**src/rtl/cp0_exc.sv**
```systemverilog
// Coprocessor-0 exception responder: answers writeback exception records and holds Status/Cause/EPC/BadVAddr/Count/Compare.
// Optional: define CP0_TIMER_INT_EN to add the Count/Compare timer interrupt (Cause.TI, IP[7]).
module cp0_exc #(
    parameter logic [31:0] EXC_VECTOR = 32'hBFC00380,
    parameter int          HW_INT_W   = 6
) (
    input  logic                clk,
    input  logic                rst,
    input  logic                S_WBU_CP0_exception_tvalid,
    output logic                S_WBU_CP0_exception_tready,
    input  logic [31:0]         S_WBU_CP0_exception_etw,
    input  logic [31:0]         S_WBU_CP0_exception_cur_inst_addr,
    input  logic [31:0]         S_WBU_CP0_exception_badvaddr,
    input  logic                S_WBU_CP0_exception_isdelayslot,
    input  logic                S_WBU_CP0_exception_valid,
    input  logic                S_WBU_CP0_exception_exception_handle,
    input  logic                S_WBU_CP0_exception_int_enable,
    output logic                M_CP0_WBU_exception_tvalid,
    output logic                M_CP0_WBU_exception_has_exception,
    output logic                M_CP0_WBU_exception_eret,
    output logic [31:0]         M_CP0_WBU_exception_epc,
    input  logic [HW_INT_W-1:0] hw_int,
    input  logic [7:0]          cp0_raddr,
    output logic [31:0]         cp0_rdata,
    input  logic                cp0_wen,
    input  logic [7:0]          cp0_waddr,
    input  logic [31:0]         cp0_wdata
);

    localparam logic [7:0] ADDR_BADVADDR = {5'd8,  3'd0};
    localparam logic [7:0] ADDR_COUNT    = {5'd9,  3'd0};
    localparam logic [7:0] ADDR_COMPARE  = {5'd11, 3'd0};
    localparam logic [7:0] ADDR_STATUS   = {5'd12, 3'd0};
    localparam logic [7:0] ADDR_CAUSE    = {5'd13, 3'd0};
    localparam logic [7:0] ADDR_EPC      = {5'd14, 3'd0};

    typedef enum logic [4:0] {
        EXC_INT  = 5'd0,
        EXC_ADEL = 5'd4,
        EXC_ADES = 5'd5,
        EXC_SYS  = 5'd8,
        EXC_BP   = 5'd9,
        EXC_RI   = 5'd10,
        EXC_OV   = 5'd12
    } exc_code_e;

    logic [7:0]  im_q, im_d;
    logic        exl_q, exl_d;
    logic        ie_q, ie_d;
    logic        bd_q, bd_d;
    logic        ti_q, ti_d;
    logic [5:0]  ip_hw_q, ip_hw_d;
    logic [1:0]  ip_sw_q, ip_sw_d;
    exc_code_e   exc_code_q, exc_code_d;
    logic [31:0] epc_q, epc_d;
    logic [31:0] badvaddr_q, badvaddr_d;
    logic [31:0] count_q, count_d;
    logic [31:0] compare_q, compare_d;
    logic        toggle_q, toggle_d;

    logic        acc;
    logic [7:0]  ip_full;
    logic        int_pend;
    logic        take_int;
    logic        etw_exc;
    logic        has_exc;
    logic        eret_out;
    exc_code_e   exc_code;
    logic        bad_upd;
    logic [31:0] bad_val;
    logic [5:0]  hw_ext;
    logic        wr_status, wr_cause, wr_epc, wr_count, wr_compare;
    logic        unused_etw;

    assign unused_etw = ^S_WBU_CP0_exception_etw[31:8];
    assign hw_ext     = 6'(hw_int);

    // Reset forces the response low even if a record is presented during reset.
    assign acc      = S_WBU_CP0_exception_tvalid & S_WBU_CP0_exception_valid
                    & S_WBU_CP0_exception_exception_handle & ~rst;
    assign ip_full  = {ip_hw_q[5] | ti_q, ip_hw_q[4:0], ip_sw_q};
    assign int_pend = ie_q & ~exl_q & (|(ip_full & im_q));
    assign take_int = acc & S_WBU_CP0_exception_int_enable & int_pend;
    assign etw_exc  = |S_WBU_CP0_exception_etw[7:1];
    assign has_exc  = acc & (take_int | etw_exc);
    assign eret_out = acc & S_WBU_CP0_exception_etw[0] & ~has_exc;

    always_comb begin
        exc_code = EXC_INT;
        bad_upd  = 1'b0;
        bad_val  = S_WBU_CP0_exception_cur_inst_addr;
        if (take_int) begin
            exc_code = EXC_INT;
        end else if (S_WBU_CP0_exception_etw[5]) begin
            exc_code = EXC_ADEL;
            bad_upd  = 1'b1;
        end else if (S_WBU_CP0_exception_etw[3]) begin
            exc_code = EXC_RI;
        end else if (S_WBU_CP0_exception_etw[4]) begin
            exc_code = EXC_OV;
        end else if (S_WBU_CP0_exception_etw[1]) begin
            exc_code = EXC_SYS;
        end else if (S_WBU_CP0_exception_etw[2]) begin
            exc_code = EXC_BP;
        end else if (S_WBU_CP0_exception_etw[6]) begin
            exc_code = EXC_ADEL;
            bad_upd  = 1'b1;
            bad_val  = S_WBU_CP0_exception_badvaddr;
        end else if (S_WBU_CP0_exception_etw[7]) begin
            exc_code = EXC_ADES;
            bad_upd  = 1'b1;
            bad_val  = S_WBU_CP0_exception_badvaddr;
        end
    end

    assign wr_status  = cp0_wen & (cp0_waddr == ADDR_STATUS);
    assign wr_cause   = cp0_wen & (cp0_waddr == ADDR_CAUSE);
    assign wr_epc     = cp0_wen & (cp0_waddr == ADDR_EPC);
    assign wr_count   = cp0_wen & (cp0_waddr == ADDR_COUNT);
    assign wr_compare = cp0_wen & (cp0_waddr == ADDR_COMPARE);

    // mtc0 is applied first so that exception/eret updates override colliding fields.
    always_comb begin
        im_d       = im_q;
        exl_d      = exl_q;
        ie_d       = ie_q;
        bd_d       = bd_q;
        ti_d       = ti_q;
        ip_hw_d    = hw_ext;
        ip_sw_d    = ip_sw_q;
        exc_code_d = exc_code_q;
        epc_d      = epc_q;
        badvaddr_d = badvaddr_q;
        count_d    = count_q;
        compare_d  = compare_q;
        toggle_d   = toggle_q;

        if (wr_status) begin
            im_d  = cp0_wdata[15:8];
            exl_d = cp0_wdata[1];
            ie_d  = cp0_wdata[0];
        end
        if (wr_cause) begin
            ip_sw_d = cp0_wdata[1:0];
        end
        if (wr_epc) begin
            epc_d = cp0_wdata;
        end
        if (wr_compare) begin
            compare_d = cp0_wdata;
        end
        if (wr_count) begin
            count_d  = cp0_wdata;
            toggle_d = 1'b0;
        end else begin
            toggle_d = ~toggle_q;
            if (toggle_q) begin
                count_d = count_q + 32'd1;
            end
        end

`ifdef CP0_TIMER_INT_EN
        // TI fires on the increment that lands on Compare; a Compare write re-arms it.
        if (!wr_count && toggle_q && ((count_q + 32'd1) == compare_q)) begin
            ti_d = 1'b1;
        end
        if (wr_compare) begin
            ti_d = 1'b0;
        end
`else
        ti_d = 1'b0;
`endif

        if (has_exc) begin
            if (!exl_q) begin
                epc_d = S_WBU_CP0_exception_isdelayslot
                      ? S_WBU_CP0_exception_cur_inst_addr - 32'd4
                      : S_WBU_CP0_exception_cur_inst_addr;
                bd_d  = S_WBU_CP0_exception_isdelayslot;
            end
            exl_d      = 1'b1;
            exc_code_d = exc_code;
            if (bad_upd) begin
                badvaddr_d = bad_val;
            end
        end else if (eret_out) begin
            exl_d = 1'b0;
        end
    end

    always_ff @(posedge clk or posedge rst) begin
        if (rst) begin
            im_q       <= 8'h00;
            exl_q      <= 1'b0;
            ie_q       <= 1'b0;
            bd_q       <= 1'b0;
            ti_q       <= 1'b0;
            ip_hw_q    <= 6'h00;
            ip_sw_q    <= 2'b00;
            exc_code_q <= EXC_INT;
            epc_q      <= 32'h0;
            badvaddr_q <= 32'h0;
            count_q    <= 32'h0;
            compare_q  <= 32'h0;
            toggle_q   <= 1'b0;
        end else begin
            im_q       <= im_d;
            exl_q      <= exl_d;
            ie_q       <= ie_d;
            bd_q       <= bd_d;
            ti_q       <= ti_d;
            ip_hw_q    <= ip_hw_d;
            ip_sw_q    <= ip_sw_d;
            exc_code_q <= exc_code_d;
            epc_q      <= epc_d;
            badvaddr_q <= badvaddr_d;
            count_q    <= count_d;
            compare_q  <= compare_d;
            toggle_q   <= toggle_d;
        end
    end

    always_comb begin
        cp0_rdata = 32'h0;
        case (cp0_raddr)
            ADDR_STATUS:   cp0_rdata = {9'b0, 1'b1, 6'b0, im_q, 6'b0, exl_q, ie_q};
            ADDR_CAUSE:    cp0_rdata = {bd_q, ti_q, 14'b0, ip_full, 1'b0, exc_code_q, 2'b0};
            ADDR_EPC:      cp0_rdata = epc_q;
            ADDR_BADVADDR: cp0_rdata = badvaddr_q;
            ADDR_COUNT:    cp0_rdata = count_q;
            ADDR_COMPARE:  cp0_rdata = compare_q;
            default:       cp0_rdata = 32'h0;
        endcase
    end

    assign S_WBU_CP0_exception_tready        = 1'b1;
    assign M_CP0_WBU_exception_tvalid        = 1'b1;
    assign M_CP0_WBU_exception_has_exception = has_exc;
    assign M_CP0_WBU_exception_eret          = eret_out;
    assign M_CP0_WBU_exception_epc           = has_exc  ? EXC_VECTOR :
                                               eret_out ? epc_q      : 32'h0;

endmodule
```
**config.mk**
```make
export PLATFORM = ihp-sg13g2
export DESIGN_NAME = cp0_exc
export DESIGN_NICKNAME = d
export VERILOG_FILES = /design/src/rtl/cp0_exc.sv
export SDC_FILE = /design/constraint.sdc
export NUM_CORES = 1
export LEC_CHECK = 0
export ABC_AREA = 1
export ABC_CLOCK_PERIOD_IN_PS = 9400
export BUFFER_PORTS_ARGS = -buffer_cell sg13g2_buf_4
export CORE_AREA = 24 24 222 225
export CTS_CLUSTER_SIZE = 8
export DETAILED_ROUTE_END_ITERATION = 7
export DIE_AREA = 0 0 246 249
export SKIP_LAST_GASP = 1
export SLEW_MARGIN = 40
export SYNTH_ARGS = -nofsm -noshare
export SYNTH_HDL_FRONTEND = slang
export SYNTH_SLANG_ARGS = --single-unit
```
**constraint.sdc**
```tcl
create_clock -name clk -period 9.4 [get_ports clk]
set_clock_uncertainty 0.05 [all_clocks]
set_input_delay 0.47 -clock clk [delete_from_list [all_inputs] [get_ports clk]]
set_output_delay 0.47 -clock clk [all_outputs]
set_load 0.02 [all_outputs]
```
==> flow_summary.yaml, run 1 <==
clock_network:
  cts_hold_buf: 0
  numClockSinks: 152
  htreeDepth: 5
  root_buffer: "buf_8"
  clk_pin_slew_ps: 30
  clock_path_buffers: 3
  cts_setup_buffers: 0
  clk_latency_ps: 370
  cts_tree: "built"
  cts_repair_resize_count: 0
  numCtsBuffers: 49
synthesis:
  postSynthCellCount: 1088
  synthTopCellsByArea: "dfrbpq_1 48%, a22oi_1 7.2%, o21ai_1 7.0%, nand2_1 6.3%, nor2_1 5.8%"
  synth_flop_cell: "dfrbpq_1"
  seq_area_frac_synth: 0.4801
  synth_cell_types: 29
  yosysTopAreaCell: "dfrbpq_1"
  synth_most_common_cell: "dfrbpq_1"
  yosys_warnings: 1
  syn_area_per_cell_um2: 14.26
  synth_top_cells_by_count: "152 x dfrbpq_1, 135 x nand2_1, 125 x nor2_1, 119 x inv_1, 119 x o21ai_1"
  synth_area_um2: 15510
  ys_ff_latch: 152
  yosysTopAreaCellShare: 0.4801
drt:
  ant_nets: 0
  wire_per_inst_um: 33.42
  drtIter0Drc: 654
  vias: 8765
  firstDrtPassIters: 5
  wl_um: 46090
  drc: 0
  via_per_inst: 6.356
timing:
  fin_hold_ws_ps: 141.0
  finalHoldViolCount: 0
  drv_fanout: 1
  tns_ps: 0
  slew_viol_final: 0
  worst_pin_slew_ps: 556.8
  clock.fmax_ghz: 0.3137
  timing.final.crit_share: 0.3391
  max-slew-margin-rel: 0.7779
  period_needed_ps: 3188
  rsz0062_at_grt: "false"
  setup_viol: 0
critical_path:
  path_common_cell: "inv_1"
  worstPathCellList: "buf_4, inv_1, nand4_1, inv_1, nand4_1, a21o_1, nand2_1, inv_1, nand3_1, nand2_1, inv_1, nand2_1, nor2_1, buf_1, buf_1, buf_1, nor2_1, a21oi_1"
  crit_path_max_fanout: 8
  arrival_ps: 3370
  critPathKind: "input port to flop"
  slowest_delay_ps: 320
  r2r_setup_slack_ps: 6290
  worst_ep_required_time_ps: 9580
  cpMaxStageDelayCell: "inv_1"
  cp-start-kind: "input port"
  endpoint_kind: "flop"
die:
  core_um2: 38870
  die_h_um: 249
  ios: 226
  die_x_um: 246
  dieArea_um2: 61250
  nWellTaps: 0
  rows: 52
  initial_core_util: 0.3991
pwr:
  power_leakage_nw: 1304
  peakVddDrop_uv: 1388
  powerDensity_nw_per_um2: 99.11
  power_mw: 2.002
worst_hold_path:
  hold_class: "input port to flop"
outcome:
  violations: "max-fanout violations"
  outcome: "complete, but fails checks"
grt:
  grt_overflow_total: 0
  grt_max_degree: 17
  grt_pass1_wl_um: 67020
  antenna_found_initial: 0
  grt_pass1_vias: 8949
  track_usage: 0.09784
placed_design:
  placedCellCount: 1322
  place.gp.congestion: 0.5348
  hpwlAfterDp_um: 38460
  port_buffers: 199
layout:
  n_antenna_cell: 0
  area_growth_syn_to_layout_pct: 30.17
  nets: 1531
  stdcell_count: 1379
  nFillCells: 2257
  drive_gt1_frac: 0.1878
job:
  max-cap-violations: 0
==> critical path, delay by kind of cell <==
family	cells	cell delay [ps]
AND/OR/NAND/NOR	8	1290
buffers and inverters	8	1360
AO/OA/AOI/OAI	2	250
==> placed cells by master, fill, tap and decap left out, types with 10 or more instances in the layout <==
cell | netlist | layout
buf_4 | 1 | 199
dfrbpq_1 | 152 | 152
nand2_1 | 135 | 135
inv_1 | 119 | 127
nor2_1 | 125 | 125
o21ai_1 | 119 | 119
a22oi_1 | 103 | 103
buf_1 | 64 | 100
a21oi_1 | 83 | 83
nand3_1 | 45 | 45
buf_8 | 0 | 33
nor3_1 | 25 | 25
nand2b_1 | 22 | 22
mux2_1 | 16 | 16
buf_16 | 0 | 16
nand4_1 | 14 | 14
xnor2_1 | 10 | 10
==> worst paths after layout <==
path | start | cells after the start | to
worst min-delay path | hw_int[4] | 1 | ip_hw_q[4]$_DFF_PP0_
min in group asynchronous | rst | 2 | badvaddr_q[0]$_DFFE_PP0P_
worst max register to register | count_q[0]$_DFFE_PP0P_ | 16 | count_q[29]$_DFFE_PP0P_
worst max-delay path | rst | 18 | badvaddr_q[29]$_DFFE_PP0P_
worst min register to register | compare_q[16]$_DFFE_PP0P_ | 2 | compare_q[16]$_DFFE_PP0P_
max in group asynchronous | rst | 7 | count_q[25]$_DFFE_PP0P_
==> final cells by class <==
class,instances,area (µm²),area share
clock inverter,8,43.55,0.002156
clock buffer,49,1504,0.07448
timing repair buffer,299,3614,0.1790
tie,2,14.52,0.0007187
multi-input combinational,749,6918,0.3426
inverter,120,655.0,0.03243
sequential,152,7446,0.3687
==> metrics by stage <==
stage | util | instance area, µm² | setup WS [ps]
6_report | 0.5196 | 20200 | 6212
5_1_grt | 0.5196 | 20200 | 5912
4_1_cts | 0.5196 | 20200 | 6229
3_5_place_dp | 0.4797 | 18650 | 5887
3_3_place_gp | 0.4797 | 18650 | 5990
2_1_floorplan | - | 15520 | 4698
==> logic make-up (layout without fill, tap and decap cells) <==
logic type                count (synthesis)  in the layout  share of synthesized area
AOI/OAI and AO/OA                       317            317                     0.2004
DFF                                     152            152                     0.4801
other                                     1              2                  0.0004679
xor gates and xnor gates                 16             16                    0.01497
and+or+nand+nor                         400            400                     0.2117
muxes                                    16             16                    0.01872
buffers and inverters                   186            476                    0.07369
==> power by group <==
group | internal, mW | total (mW) | switching [mW]
clock network | 0.507 | 0.737 | 0.230
registers | 1.01 | 1.08 | 0.0663
logic | 0.0888 | 0.188 | 0.0994
total | 1.61 | 2.00 | 0.395
==> flip-flops by register name, summed over array words and instances (netlist names) <==
name and cells:
exc_code_q 4, ip_sw_q 2, epc_q 32, bd_q 1, badvaddr_q 32, count_q 32, ie_q 1, ip_hw_q 6
compare_q 32, exl_q 1, toggle_q 1, im_q 8
==> routing by layer <==
| metal | routed length [µm] | global-route usage | vias up |
|---|---|---|---|
| Metal1 | - | - | 4416 |
| Metal2 | 21760 | 0.2263 | 4087 |
| Metal3 | 22440 | 0.1701 | 260 |
| Metal4 | 1875 | 0.0006382 | 2 |
| Metal5 | 8 | 0 | - |
No activity file was read; power rests on OpenSTA's default activity.
==> inputs of run 2 (changes only) <==
- ABC_CLOCK_PERIOD_IN_PS: 9400 -> 2800
- clock period: 9.4 -> 2.8 ns (I/O delays scaled with it)
==> run 2 against run 1 <==
  * Flip-flop and latch count unchanged
  * First-iteration DRC count rose by 4.1%
  * Hold slack worse by 120 ps
  * The flow still finishes with violations (max-fanout violations)
  * Critical path depth grew 2
  * Global-route usage is 0.24 points higher
  * Sequential share of layout area fell by 3.1 points
  * Power grew to 3.4 times the previous value
  * Via count increased by 5.6%
  * Clock-buffer cell count unchanged
  * Setup slack got worse by 6000 ps
  * Die area is the same
==> flow_summary.yaml, run 2 (same netlist as run 1, synthesis figures left out) <==
die:
  core_um2: 38870
  dieArea_um2: 61250
  die_x_um: 246
  ios: 226
  nWellTaps: 0
  rows: 52
  initial_core_util: 0.3991
  die_h_um: 249
pwr:
  internal_power_mw: 5.469
  power_frac_comb: 0.107
  power_leakage_nw: 1227
  seq_power_share: 0.530
  clkPwrFrac: 0.363
  switchingPower_mw: 1.339
  switching_share: 0.1966
  powerDensity_nw_per_um2: 309.2
  peakVddDrop_uv: 8735
clock_network:
  htreeDepth: 5
  root_buffer: "buf_8"
  numCtsBuffers: 49
  cts_tree: "built"
  numClockSinks: 152
  clk_latency_ps: 380
  clock_path_buffers: 3
  clk_pin_slew_ps: 30
job:
  max-cap-violations: 0
worst_hold_path:
  worstHoldPathCells: 4
  hold_class: "input port to flop"
placed_design:
  place_ws_ps: 228.9
  place.gp.congestion: 0.5450
  port_buffers: 199
  hpwlAfterDp_um: 38640
  placed_cell_area_um2: 18880
  placedCellCount: 1351
timing:
  worst_pin_slew_ps: 442.8
  max-slew-margin-rel: 0.8234
  setup_viol: 0
  clock.fmax_ghz: 0.3845
  timing.final.crit_share: 0.9289
  slew_viol_final: 0
  finalHoldViolCount: 0
  tns_ps: 0
  period_needed_ps: 2601
  drv_fanout: 1
  rsz0062_at_grt: "true"
  setup_slack_ps: 199.0
critical_path:
  worst_ep_required_time_ps: 3000
  crit_path_max_fanout: 4
  cp-start-kind: "input port"
  arrival_ps: 2800
  r2r_cells: 17
  critPathKind: "input port to flop"
  worstPathCellList: "dlygate4sd3_1, buf_4, nand2_1, nor2_2, nand2_2, nor4_1, nand3_1, nor4_2, inv_1, nor3_2, nand4_1, nor2_1, nand4_1, nor2_1, nand2_1, nor2_1, nand2_1, nand2_1, a22oi_1, dlygate4sd3_1"
  slowest_delay_ps: 390
  endpoint_kind: "flop"
  path_common_cell: "nand2_1"
  cpMaxStageDelayCell: "dlygate4sd3_1"
layout:
  multi_input_area_um2: 6947
  area_growth_syn_to_layout_pct: 41.94
  fin_util: 0.5665
  n_antenna_cell: 0
  nets: 1656
  final_common_cell: "buf_4"
  nFillCells: 2165
  most-common-layout-cells: "201 x buf_4, 152 x dfrbpq_1, 134 x nand2_1, 126 x inv_1, 124 x buf_1"
  drive_gt1_frac: 0.1802
  register_area_um2: 7446
  stdcell_count: 1504
  design_area_um2: 22020
drt:
  via_per_inst: 6.155
  wl_um: 47060
  ant_nets: 0
  firstDrtPassIters: 4
  drtIter0Drc: 681
  wire_per_inst_um: 31.29
  drc: 0
  vias: 9257
grt:
  grt_max_degree: 17
  antenna_found_initial: 0
  grt_pass1_wl_um: 69380
  grt_overflow_total: 0
  grt_pass1_vias: 9414
  track_usage: 0.1003
outcome:
  outcome: "complete, but fails checks"
  violations: "max-fanout violations"
-- run 2: per-layer routing --
metal	wire length, µm	track usage
Metal2	22880	0.2340
Metal3	22500	0.1712
Metal4	1674	0.002553
Metal5	0	0
-- run 2: worst paths after layout --
kind                                                       start                    endpoint  slack, ps
setup / recovery                 S_WBU_CP0_exception_isdelayslot         epc_q[28]$_DFF_PP0_        200
hold / removal             S_WBU_CP0_exception_cur_inst_addr[13]         epc_q[14]$_DFF_PP0_         20
setup reg to reg                          count_q[0]$_DFFE_PP0P_     count_q[28]$_DFFE_PP0P_        310
hold reg to reg                         compare_q[6]$_DFFE_PP0P_    compare_q[6]$_DFFE_PP0P_        240
max in group asynchronous                                    rst  badvaddr_q[29]$_DFFE_PP0P_       1400
min in group asynchronous                                    rst         epc_q[10]$_DFF_PP0_        110
-- run 2: power groups by stage --
| stage | Sequential, mW | Clock, mW | Combinational [mW] |
|---|---|---|---|
| finish | 3.61 | 2.47 | 0.729 |
| global route | 3.64 | 2.57 | 0.804 |
| CTS | 3.61 | 2.46 | 0.719 |
| detailed placement | 3.62 | 0 | 0.621 |
| global placement | 3.62 | 0 | 0.610 |
| floorplan | 3.53 | 0 | 0.397 |
-- run 2: layout make-up --
| class | instances | area share |
|---|---|---|
| sequential | 152 | 0.3381 |
| multi-input combinational | 749 | 0.3155 |
| timing repair buffer | 424 | 0.2454 |
| clock buffer | 49 | 0.06830 |
| inverter | 120 | 0.02999 |
| clock inverter | 8 | 0.001977 |
| tie | 2 | 0.0006591 |
-- run 2: metrics by stage --
step	power [mW]	hold slack, ps
floorplan	3.923	122.2
global placement	4.232	182.7
detailed placement	4.245	182.5
CTS	6.788	1.319
global route	7.013	0.07691
finish	6.809	20.62
-- run 2: critical path: cells and delay by family --
kind | cells | cell delay (ps)
buffers and inverters | 4 | 920
AOI/OAI and AO/OA | 1 | 50
and+or+nand+nor | 15 | 1670
-- run 2: timing repair --
| action | CTS | global route |
|---|---|---|
| setup buffers | 0 | 1 |
| hold buffers | 91 | 4 |
| setup endpoints to repair | 0 | 9 |
| resized for setup | 0 | 5 |
| endpoints found under the hold margin | 136 | 4 |
==> inputs of run 3 (changes only) <==
- ABC_CLOCK_PERIOD_IN_PS: 2800 -> 3200
- clock period: 2.8 -> 3.2 ns (I/O delays scaled with it)
==> run 3 against run 2 <==
  * The run still ends with max-fanout violations unresolved
  * Combinational power fell by 15%
  * Non-clock buffer count decreased by 36
  * Clock power is 13% lower
  * First-iteration DRC count down 12%
  * Cell count fell by 2.4%
  * Sequential share of layout area increased by 0.76 points
  * Critical path type is now flop to flop
  * Die area did not move
  * Sequential power down 12%
  * Critical path depth is 4 lower
  * Core utilization is 1.2 points lower
==> flow_summary.yaml, run 3 (same netlist as run 1, synthesis figures left out) <==
timing:
  tns_ps: 0
  period_needed_ps: 2868
  timing.final.crit_share: 0.8962
  worst_pin_slew_ps: 808.8
  max-slew-margin-rel: 0.6774
  setup_slack_ps: 332.2
  setup_viol: 0
  clock.fmax_ghz: 0.3487
  drv_fanout: 1
  rsz0062_at_grt: "false"
  slew_viol_final: 0
  finalHoldViolCount: 0
drt:
  wirelength_metal2_um: 23280
  wl_metal4_um: 1476
  ant_nets: 0
  via_per_inst: 6.134
  vias: 9005
  drc: 0
  wire_per_inst_um: 32.19
  wl_metal3_um: 22490
  wl_um: 47250
  drtIter0Drc: 601
  firstDrtPassIters: 4
clock_network:
  clock_path_buffers: 3
  htreeDepth: 5
  root_buffer: "buf_8"
  cts_repair_resize_count: 0
  numCtsBuffers: 49
  numClockSinks: 152
  clk_latency_ps: 370
  cts_tree: "built"
  clk_pin_slew_ps: 20
die:
  die_x_um: 246
  nWellTaps: 0
  ios: 226
  initial_core_util: 0.3991
  rows: 52
  die_h_um: 249
  core_um2: 38870
  dieArea_um2: 61250
critical_path:
  endpoint_kind: "flop"
  worst_ep_required_time_ps: 3390
  critPathKind: "flop to flop"
  cp-start-kind: "flop"
  crit_path_max_fanout: 5
  arrival_ps: 3060
layout:
  fin_util: 0.5541
  stdcell_count: 1468
  multi_input_area_um2: 6918
  register_area_um2: 7446
  nFillCells: 2145
  nets: 1620
  drive_gt1_frac: 0.1805
  most-common-layout-cells: "200 x buf_4, 152 x dfrbpq_1, 135 x nand2_1, 126 x inv_1, 125 x nor2_1"
  n_antenna_cell: 0
  area_growth_syn_to_layout_pct: 38.83
  final_common_cell: "buf_4"
pwr:
  power_leakage_nw: 1257
  peakVddDrop_uv: 11680
  powerDensity_nw_per_um2: 276.1
  power_mw: 5.946
grt:
  track_usage: 0.09999
  grt_pass1_vias: 9300
  antenna_found_initial: 0
  grt_pass1_wl_um: 68950
  grt_overflow_total: 0
  grt_max_degree: 17
placed_design:
  placedCellCount: 1336
  place.gp.congestion: 0.5481
  hpwlAfterDp_um: 38780
  place_ws_ps: 396.9
  port_buffers: 199
outcome:
  violations: "max-fanout violations"
  outcome: "complete, but fails checks"
job:
  max-cap-violations: 0
worst_hold_path:
  hold_class: "input port to flop"
==> run 3: power breakdown <==
group	internal, mW	switching [mW]
clock network	1.49	0.669
registers	2.97	0.201
logic	0.312	0.308
==> run 3: layout make-up <==
cell class              count  area share
repair buffers            388      0.2301
clock inverters             8    0.002022
inverters                 120     0.03049
tie cells                   2   0.0006739
multi-input cells         749      0.3212
flip-flops and latches    152      0.3457
clock buffers              49     0.06983
==> run 3: what timing repair did <==
item | 4_1_cts | 5_1_grt
setup endpoints to repair | 0 | 0
setup buffers | 0 | 0
hold buffers | 74 | 1
endpoints found under the hold margin | 120 | 1
==> run 3: routing by layer <==
metal | global-route usage | share of wire
Metal5 | 0 | 0.000085
Metal4 | 0 | 0.031
Metal2 | 0.2349 | 0.49
Metal3 | 0.1715 | 0.48
==> run 3: worst max-delay path, stage by stage (launching register included) <==
cell      delay (ps)
dfrbpq_1         230
nand2_2           80
nor3_2           120
nand4_1          170
nor3_2           190
nand4_1          250
nor3_2           160
nand4_1          250
nor3_2           200
nand4_1          190
nor3_2           170
nand3_1          260
nor2_2           130
nand2_2           90
nor2_2            60
nor2_1            40
o21ai_1           70
==> run 3: final timing paths <==
kind,from,endpoint,slack [ps],cells past startpoint
worst max register to register,count_q[0]$_DFFE_PP0P_,count_q[29]$_DFFE_PP0P_,330,16
worst max-delay path,count_q[0]$_DFFE_PP0P_,count_q[29]$_DFFE_PP0P_,330,16
worst min-delay path,S_WBU_CP0_exception_badvaddr[5],badvaddr_q[5]$_DFFE_PP0P_,10,3
worst min register to register,compare_q[3]$_DFFE_PP0P_,compare_q[3]$_DFFE_PP0P_,240,2
min in group asynchronous,rst,badvaddr_q[1]$_DFFE_PP0P_,40,2
max in group asynchronous,rst,count_q[16]$_DFFE_PP0P_,1950,6
==> run 3: per-stage QoR <==
| stage | cell area [µm²] | hold slack, ps |
|---|---|---|
| after floorplan | 15520 | 142.2 |
| after global placement | 18770 | 202.6 |
| after detailed placement | 18770 | 202.4 |
| after CTS | 21520 | 0.3652 |
| after global routing | 21540 | 6.288 |
| final | 21540 | 13.04 |
